## src/rtl/imm_gen_pipe.sv

```systemverilog
// RV32/RV64 immediate decode and extend, carried through PIPE_DEPTH registered stages.
// Latency PIPE_DEPTH cycles; stall holds every stage and drops inputs, flush clears all and wins over stall.
module imm_gen_pipe #(
    parameter int XLEN       = 32,
    parameter int PIPE_DEPTH = 1
) (
    input  logic            CLK,
    input  logic            RESET,
    input  logic [31:0]     inst_in,
    input  logic [3:0]      imm_sel_in,
    input  logic            valid_in,
    input  logic            stall,
    input  logic            flush,
    output logic [XLEN-1:0] imm_out,
    output logic            valid_out,
    output logic            illegal_out
);

    // Format codes as defined in encordings.v; 3'd0 and 3'd7 are unused.
    localparam logic [2:0] IMM_TYPE1 = 3'd1;  // U
    localparam logic [2:0] IMM_TYPE2 = 3'd2;  // J
    localparam logic [2:0] IMM_TYPE3 = 3'd3;  // I
    localparam logic [2:0] IMM_TYPE4 = 3'd4;  // B
    localparam logic [2:0] IMM_TYPE5 = 3'd5;  // S
    localparam logic [2:0] IMM_TYPE6 = 3'd6;  // shamt

    typedef struct packed {
        logic [XLEN-1:0] imm;
        logic            vld;
        logic            illegal;
    } stage_t;

    logic [63:0] wide_imm;
    logic        ext_bit;
    logic        dec_illegal;
    stage_t      stg [PIPE_DEPTH];

    // Decode into a 64-bit value and truncate, so one table serves both XLENs.
    always_comb begin
        wide_imm    = '0;
        dec_illegal = 1'b0;
        ext_bit     = inst_in[31] & ~imm_sel_in[3];
        case (imm_sel_in[2:0])
            IMM_TYPE1: wide_imm = {{32{inst_in[31]}}, inst_in[31:12], 12'b0};
            IMM_TYPE2: wide_imm = {{43{ext_bit}}, inst_in[31], inst_in[19:12],
                                   inst_in[20], inst_in[30:21], 1'b0};
            IMM_TYPE3: wide_imm = {{52{ext_bit}}, inst_in[31:20]};
            IMM_TYPE4: wide_imm = {{51{ext_bit}}, inst_in[31], inst_in[7],
                                   inst_in[30:25], inst_in[11:8], 1'b0};
            IMM_TYPE5: wide_imm = {{52{ext_bit}}, inst_in[31:25], inst_in[11:7]};
            IMM_TYPE6: begin
                if (XLEN == 32) wide_imm = {59'b0, inst_in[24:20]};
                else            wide_imm = {58'b0, inst_in[25:20]};
            end
            default:   dec_illegal = valid_in;
        endcase
    end

    always_ff @(posedge CLK or posedge RESET) begin
        if (RESET) begin
            for (int i = 0; i < PIPE_DEPTH; i++) stg[i] <= '0;
        end else if (flush) begin
            for (int i = 0; i < PIPE_DEPTH; i++) stg[i] <= '0;
        end else if (!stall) begin
            stg[0].imm     <= wide_imm[XLEN-1:0];
            stg[0].vld     <= valid_in;
            stg[0].illegal <= dec_illegal;
            for (int i = 1; i < PIPE_DEPTH; i++) stg[i] <= stg[i-1];
        end
    end

    assign imm_out     = stg[PIPE_DEPTH-1].imm;
    assign valid_out   = stg[PIPE_DEPTH-1].vld;
    assign illegal_out = stg[PIPE_DEPTH-1].illegal;

endmodule
```

## config.mk

```make
export PLATFORM = asap7
export DESIGN_NAME = imm_gen_pipe
export DESIGN_NICKNAME = d
export VERILOG_FILES = /design/src/rtl/imm_gen_pipe.sv
export SDC_FILE = /design/constraint.sdc
export NUM_CORES = 1
export LEC_CHECK = 0
export CAP_MARGIN = 20
export CORE_MARGIN = 0.5
export CORE_UTILIZATION = 35
export CORNER = WC
export DETAILED_ROUTE_END_ITERATION = 10
export DONT_BUFFER_PORTS = 1
export MAX_ROUTING_LAYER = M5
export PLACE_DENSITY = 0.54
export SLEW_MARGIN = 20
export SYNTH_ARGS = -nofsm -noshare
export SYNTH_HDL_FRONTEND = slang
export SYNTH_SLANG_ARGS = --single-unit
```

## constraint.sdc

```tcl
# times in ps, capacitances in fF
create_clock -name CLK -period 250 [get_ports CLK]
set_input_delay 0 -clock CLK [delete_from_list [all_inputs] [get_ports CLK]]
set_output_delay 0 -clock CLK [all_outputs]
set_load 10 [all_outputs]
```

# == Word-level counts from Yosys, hierarchy flattened ==
# Cells that the tools add are included.
# totals
reg_bits,34
wordCells,17
# classes
eq_ne,7
mux,4
bitwise_logic,2
n_reduce_logical,1
# op_table
cell,n
one-hot mux 32 bit (6 select lines),1
two-way mux 34 bit,2
== test 3 bit (second input constant),3
== test 3 x 2 -> 1 bit (second input constant),2
OR reduction 6 bit,1
== test 3 x 1 -> 1 bit (second input constant),1
!= test 2 x 1 -> 1 bit (second input constant),1
bitwise AND 1 bit,1
two-way mux 1 bit,1
NOT 1 bit,1

# == Logic depth before layout (Yosys ltp) ==
# Gate-level depths: netlist (run 1).
# logic_depth
ltp_word,5
ltp_mapped,6
mapped_depth_nobuf,4

# == Worst setup path after synthesis (run 1) ==
# No wires, ideal clock.
# synth_timing
path_kind,flip-flop to flip-flop
from,"register, netlist name imm_out[0]"
to,register stg (netlist bit imm_out[0])
t_arrival_ps,260.2
path_slack_ps,-45.1
stages_incl_launch_ff,4
path_buffers,0
synth_period_minus_slack_ps,295.1
cell_sequence,DFFASRHQNx1 > INVx1 > OA21x2 > OA31x2
# synth_lines
element,line,text
to (decl),36,stage_t stg [PIPE_DEPTH];

# == Worst setup path in the final report (run 1) ==
# layout_timing
from,input imm_sel_in[2]
to,register stg (netlist bit imm_out[21])
# layout_between
elab_chain_len,4
# layout_rtl
element,line,text
from (decl),10,"input logic [3:0] imm_sel_in,"
"== test 3 bit, or another cell as far along",43,case (imm_sel_in[2:0])
one-hot mux 32 bit (6 select lines) *,43,
two-way mux 34 bit *,64,end else if (!stall) begin
two-way mux 34 bit *,62,end else if (flush) begin
# Mark *: on every way between the ends. The rest lies on a longest branch, timed or not. The select of a mux whose other input is x is not followed.
# A chain may end at the register's enable or synchronous reset.

==> results of run 1 <==
## area by class of cell
type                            count  area share
Tap cell                           64     0.04451
Multi-Input combinational cell     83      0.2430
Inverter                           41     0.06085
Sequential cell                    34      0.3074
Tie cell                           34     0.03547
Timing Repair Buffer              142      0.2893
Clock buffer                        8     0.01947
## routing by layer
metal / wire [um] / share of wire / vias up / global-route usage
M1: - / - / 898 / -
M2: 243 / 0.37 / 1282 / 0.1881
M3: 324 / 0.49 / 154 / 0.1467
M4: 54 / 0.082 / 43 / 0.02753
M5: 32 / 0.049 / 0 / 0.03468
M6: 0 / 0 / 0 / -
M7: 0 / 0 / - / -
## critical path: cells and delay by family
| kind | cells | cell delay [ps] |
|---|---|---|
| buffers and inverters | 6 | 203 |
| AND/OR/NAND/NOR | 2 | 66 |
| AO/OA/AOI/OAI | 1 | 20 |
## repair_timing
action,in CTS,in global routing
setup endpoints to repair,34,43
hold buffers,101,13
setup buffers,1,0
resized for setup,36,53
hold endpoints to repair,68,23
## worst max path at each step
stage / startpoint / cells past startpoint / end / slack [ps]
finish: imm_sel_in[2] / 9 / imm_out[21] / 4
global placement: imm_sel_in[1] / 5 / imm_out[29] / 28
global route: imm_out[31] / 2 / imm_out[31] / -8
detailed placement: imm_sel_in[1] / 5 / imm_out[27] / 29
CTS: imm_out[26] / 1 / imm_out[26] / 0.7
floorplan: imm_out[0] / 3 / imm_out[0] / -6
## power breakdown
| group | internal (mW) | switching, mW |
|---|---|---|
| combinational | 0.0425 | 0.0590 |
| sequential | 0.0887 | 0.00536 |
| clock | 0.0426 | 0.0421 |
## metrics by stage
| stage | util | area, um2 | setup WS [ps] | power [mW] | hold WS [ps] |
|---|---|---|---|---|---|
| 6_report | 0.5548 | 41.93 | 4.329 | 0.2809 | 2.287 |
| 3_3_place_gp | 0.4032 | 30.47 | 28.50 | 0.1590 | -3.007 |
| 3_5_place_dp | 0.4032 | 30.47 | 28.95 | 0.1592 | -2.526 |
| 4_1_cts | 0.5197 | 39.28 | 0.6669 | 0.2715 | -33.98 |
| 2_1_floorplan | - | 29.04 | -6.449 | 0.1609 | -5.474 |
| 5_1_grt | 0.5548 | 41.93 | -8.181 | 0.2906 | 0.2302 |
## state kept, by name (all words and copies together), names as in the netlist
| name | count |
|---|---|
| illegal_out | 1 |
| imm_out | 32 |
| valid_out | 1 |
## cell usage in the layout, fill, tap and decap left out, drive strengths merged
| cell | instances |
|---|---|
| AOI221 | 11 |
| AO32 | 9 |
| TIEHI | 34 |
| AO221 | 11 |
| NAND2 | 13 |
| XOR2 | 2 |
| AND2 | 5 |
| AO22 | 1 |
| BUF | 150 |
| DFFASRHQN | 34 |
| INV | 41 |
| OA21 | 5 |
| AO21 | 4 |
| AND3 | 8 |
| OA211 | 8 |
| AOI21 | 1 |
| NOR2 | 2 |
| AND4 | 2 |
| OA31 | 1 |
## cells by family after synthesis
family          synth area share
buf+inv                   0.1528
compound gates            0.2628
flops                     0.4722
simple gates             0.09829
xor+xnor                 0.01229
other cells             0.001603
==> impl_metrics.csv, run 1 <==
group,metric,value,unit
outcome,status,"finished, final reports clean",
drt,drc_errors,0,
drt,ant_nets,0,
clock_tree,numCtsBuffers,5,
clock_tree,cts_root_buf,"BUFx2",
drt,viasPerCell,5.855,
die,ios,75,
timing,tightest_slew,172.0,ps
min_path,hp-class,"in2reg",
min_path,holdPathStages,4,
timing,tns,0,ps
timing,relSlewSlack,0.4626,
setup_path,worstRegToRegCells,4,
yosys,synth_cells,182,
timing,setup_viol,0,
timing,fin_crit_sh,0.9827,
die,die_y,9.830,um
layout,final_nets,382,
clock_tree,clock_sinks,34,
placed_design,gp_congestion,0.5257,
run,maxCapViolCount,0,
setup_path,arrival,294,ps
setup_path,crit_chain,"BUFx2 -> INVx4 -> AND3x2 -> BUFx3 -> NAND2x1 -> BUFx2 -> AOI221x1 -> BUFx2 -> BUFx2",
setup_path,worstSetupPathType,"in2reg",
pwr,max-vdd-ir-drop,0.002410,V
yosys,ys_warn_count,1,
die,fp.dieArea,96.63,um2
setup_path,critPathMostFrequentCell,"BUFx2",
placed_design,dp_cells,281,
yosys,yosysMostFrequentCell,"INVx1",
setup_path,reg2reg_slack,8,ps
layout,drive_gt1_frac,0.6111,
drt,dr.pass1.iters,4,
global_routing,overflow,0,
min_path,holdPathEnd,"illegal_out",
placed_design,hpwl,394,um
setup_path,start_kind,"primary input",
pwr,leakagePower,509.5,nW
timing,maxSlewViolCount,0,
layout,ff_latch_area,12.89,um2
drt,wl_per_cell,1.613,um
die,die_w,9.830,um
setup_path,critPathMaxFanout,11,
layout,multiInputGateArea,10.19,um2
yosys,syn_avg_cell_area,0.1500,um2
setup_path,cp_slowest_cell,"BUFx3",
drt,num_vias,2377,
timing,finClkSkew,0,ps
min_path,holdCritStartpoint,"imm_sel_in[1]",
setup_path,timing.rr.end,"imm_out[31]",
clock_tree,clk_latency,75,ps
setup_path,timing.rr.start,"imm_out[31]",
global_routing,grt_usage,0.1042,
yosys,ys.flop_type,"DFFASRHQNx1",
die,rows,32,
yosys,synth_largest_area_cell,"DFFASRHQNx1",
yosys,synth_area,27.29,um2
timing,rsz0062_at_grt,"yes",
clock_tree,htreeDepth,2,
die,start_util,0.3611,
yosys,yosysTopAreaCellShare,0.4722,
global_routing,grt_pass1_vias,2194,
setup_path,cp.required,298,ps
layout,fin_cells,406,
yosys,yosys-top-cells-count,"INVx1 (39), DFFASRHQNx1 (34), BUFx2 (13), NAND2x1 (13)",
layout,area_growth,53.63,%
clock_tree,cts_tree,"built",
yosys,synth.distinct_cells,27,
layout,diodes,0,
timing,max_freq,4.070,GHz
yosys,ys_ff_latch,34,
die,core,75.58,um2
yosys,synth.yosys.seq_area_share,0.4722,
global_routing,grt_max_degree,35,
yosys,synth_area_leaders,"DFFASRHQNx1 (47%), AOI221x1 (8.2%), INVx1 (6.3%)",
clock_tree,cts_buffer_depth,2,
setup_path,cpPeakStageDelay,51,ps
yosys,async_reset_ff_frac,1.000,
timing,hold_violations,0,
pwr,power_density,6698,mW/mm2
drt,drtIter0Drc,34,
layout,n_fill_cell,437,
global_routing,grt_pass1_wl,988,um
setup_path,end_kind,"flop",
timing,fin_crit,245.7,ps
drt,routed_wl,655,um
placed_design,portBuffers,0,
clock_tree,clk_pin_slew,48,ps
No activity file was read; power rests on OpenSTA's default activity.
==> run 2: changes to the inputs <==
CORE_MARGIN = 2   (was 0.5)
SETUP_SLACK_MARGIN = 20.0   (was not set)
==> run 2 against run 1 <==
Effect of this change:
- fmax barely moved
- design area up 6.4%
- setup slack worse by 0.12 ps
- combinational power rose by 11%
- largest cell class is now buffers
- critical endpoint is now imm_out[24]
- die area is 70% higher
- first-iteration DRC count grew to 2.8 times the previous value
==> impl_metrics.csv, run 2 (same netlist as run 1, synthesis figures left out) <==
group,metric,value,unit
setup_path,arrival,246,ps
placed_design,hpwl,512.6,um
clock_tree,numCtsBuffers,5,
drt,ant_nets,0,
setup_path,crit_chain,"INVx1 -> BUFx6f",
clock_tree,clock_sinks,34,
setup_path,worstSetupPathType,"reg2out",
drt,viasPerCell,5.867,
timing,fin_crit,245.8,ps
run,maxCapViolCount,0,
setup_path,end_kind,"primary output",
clock_tree,clk_latency,76,ps
timing,fin_crit_sh,0.9831,
clock_tree,clk_pin_slew,49,ps
layout,fin_area,44.61,um2
clock_tree,cts_root_buf,"BUFx2",
pwr,leakagePower,576.4,nW
timing,finClkSkew,0,ps
layout,multiInputGateArea,10.19,um2
drt,dr.pass1.iters,4,
die,die_w,12.83,um
drt,drc_errors,0,
layout,layout_commonest_cell,"BUFx2",
die,fp.dieArea,164.6,um2
timing,hold_violations,0,
clock_tree,cts_tree,"built",
timing,relSlewSlack,0.4532,
global_routing,overflow,0,
placed_design,gp_congestion,0.5471,
timing,setup_viol,0,
die,ios,75,
die,rows,32,
die,die_y,12.83,um
placed_design,dp_cells,287,
setup_path,worstRegToRegCells,4,
outcome,status,"finished, final reports clean",
drt,num_vias,2511,
pwr,power_density,6531,mW/mm2
setup_path,reg2reg_slack,14,ps
setup_path,timing.rr.end,"imm_out[13]",
drt,wl_per_cell,1.918,um
setup_path,start_kind,"flop",
layout,drive_gt1_frac,0.6181,
clock_tree,cts_buffer_depth,2,
setup_path,crit_family,"flip-flops",
layout,area_growth,63.46,%
global_routing,grt_max_degree,35,
timing,maxSlewViolCount,0,
die,core,75.58,um2
setup_path,cpPeakStageDelay,105,ps
setup_path,critPathMaxFanout,2,
global_routing,grt_pass1_vias,2377,
layout,diodes,0,
layout,largest_reg_flops,32,
min_path,holdPathStages,3,
pwr,power,0.2914,mW
layout,final_nets,404,
layout,ff_latch_area,12.89,um2
layout,layout_common_cells,"BUFx2 (134), DFFASRHQNx1 (34), TIEHIx1 (34)",
timing,tightest_slew,175.0,ps
setup_path,cp.required,250,ps
global_routing,grt_pass1_wl,1211,um
drt,drtIter0Drc,96,
setup_path,timing.rr.start,"imm_out[13]",
die,start_util,0.3611,
drt,wl_m3,390,um
timing,rsz0062_at_grt,"yes",
drt,wl_m2,296,um
placed_design,portBuffers,0,
timing,max_freq,4.069,GHz
min_path,holdCritStartpoint,"inst_in[8]",
min_path,holdPathEnd,"imm_out[1]",
placed_design,placed_area,31.20,um2
global_routing,grt_usage,0.07489,
layout,n_fill_cell,384,
drt,routed_wl,821,um
clock_tree,htreeDepth,2,
drt,wl_m4,70,um
min_path,hp-class,"in2reg",
setup_path,cp_slowest_cell,"DFFASRHQNx1",
pwr,max-vdd-ir-drop,0.002648,V
setup_path,worst-path-buf-inv,2,
layout,fin_cells,428,
-- run 2: cell type report --
cell class              instances  share of cell area
clock buffers                   8             0.01830
repair buffers                164              0.3294
flip-flops and latches         34              0.2889
well taps                      64             0.04183
tie cells                      34             0.03333
multi-input cells              83              0.2284
inverters                      41             0.05980
-- run 2: routing by layer --
metal | vias up | share of wire | global-route usage
M7 | - | 0 | -
M6 | 0 | 0 | -
M5 | 0 | 0.078 | 0.03021
M4 | 51 | 0.085 | 0.01981
M3 | 162 | 0.48 | 0.1120
M2 | 1357 | 0.36 | 0.1194
M1 | 941 | - | -
-- run 2: worst min-delay path, cell delays in order --
cell and delay [ps]:
AO221x1 35, BUFx2 27, OA211x2 49
-- run 2: power by group --
group	internal, mW	switching (mW)	total [mW]
clock network	0.0426	0.0416	0.0841
logic	0.0500	0.0629	0.113
registers	0.0887	0.00503	0.0938
-- run 2: worst max-delay path by stage --
| stage | end | start | slack [ps] | cells after the start |
|---|---|---|---|---|
| after floorplan | imm_out[0] | imm_out[0] | 1 | 3 |
| after global placement | imm_out[30] | imm_sel_in[1] | 28 | 5 |
| after detailed placement | imm_out[30] | imm_sel_in[1] | 28 | 5 |
| after CTS | imm_out[24] | imm_out[24] | -2 | 2 |
| after global routing | imm_out[24] | imm_out[24] | -8 | 2 |
| final | imm_out[24] | imm_out[24] | 4 | 2 |
-- run 2: timing repair --
action | in CTS | in global routing
pin swaps | 0 | 1
setup buffers | 19 | 7
hold buffers | 92 | 13
gates cloned | 0 | 0
endpoints found under the setup margin | 34 | 42
hold endpoints to repair | 68 | 17
gates resized for setup | 96 | 7
-- run 2: per-stage QoR --
| step | TNS, ps | utilization | worst slack [ps] | hold slack (ps) |
|---|---|---|---|---|
| after detailed placement | 0 | 0.4128 | 28.20 | -1.387 |
| after global routing | -47.66 | 0.5903 | -8.225 | 0.6202 |
| after CTS | -2.358 | 0.5600 | -2.358 | 0.05141 |
| after global placement | 0 | 0.4128 | 27.67 | -2.091 |
| after floorplan | 0 | - | 1.380 | -5.474 |
| final | 0 | 0.5903 | 4.213 | 5.864 |
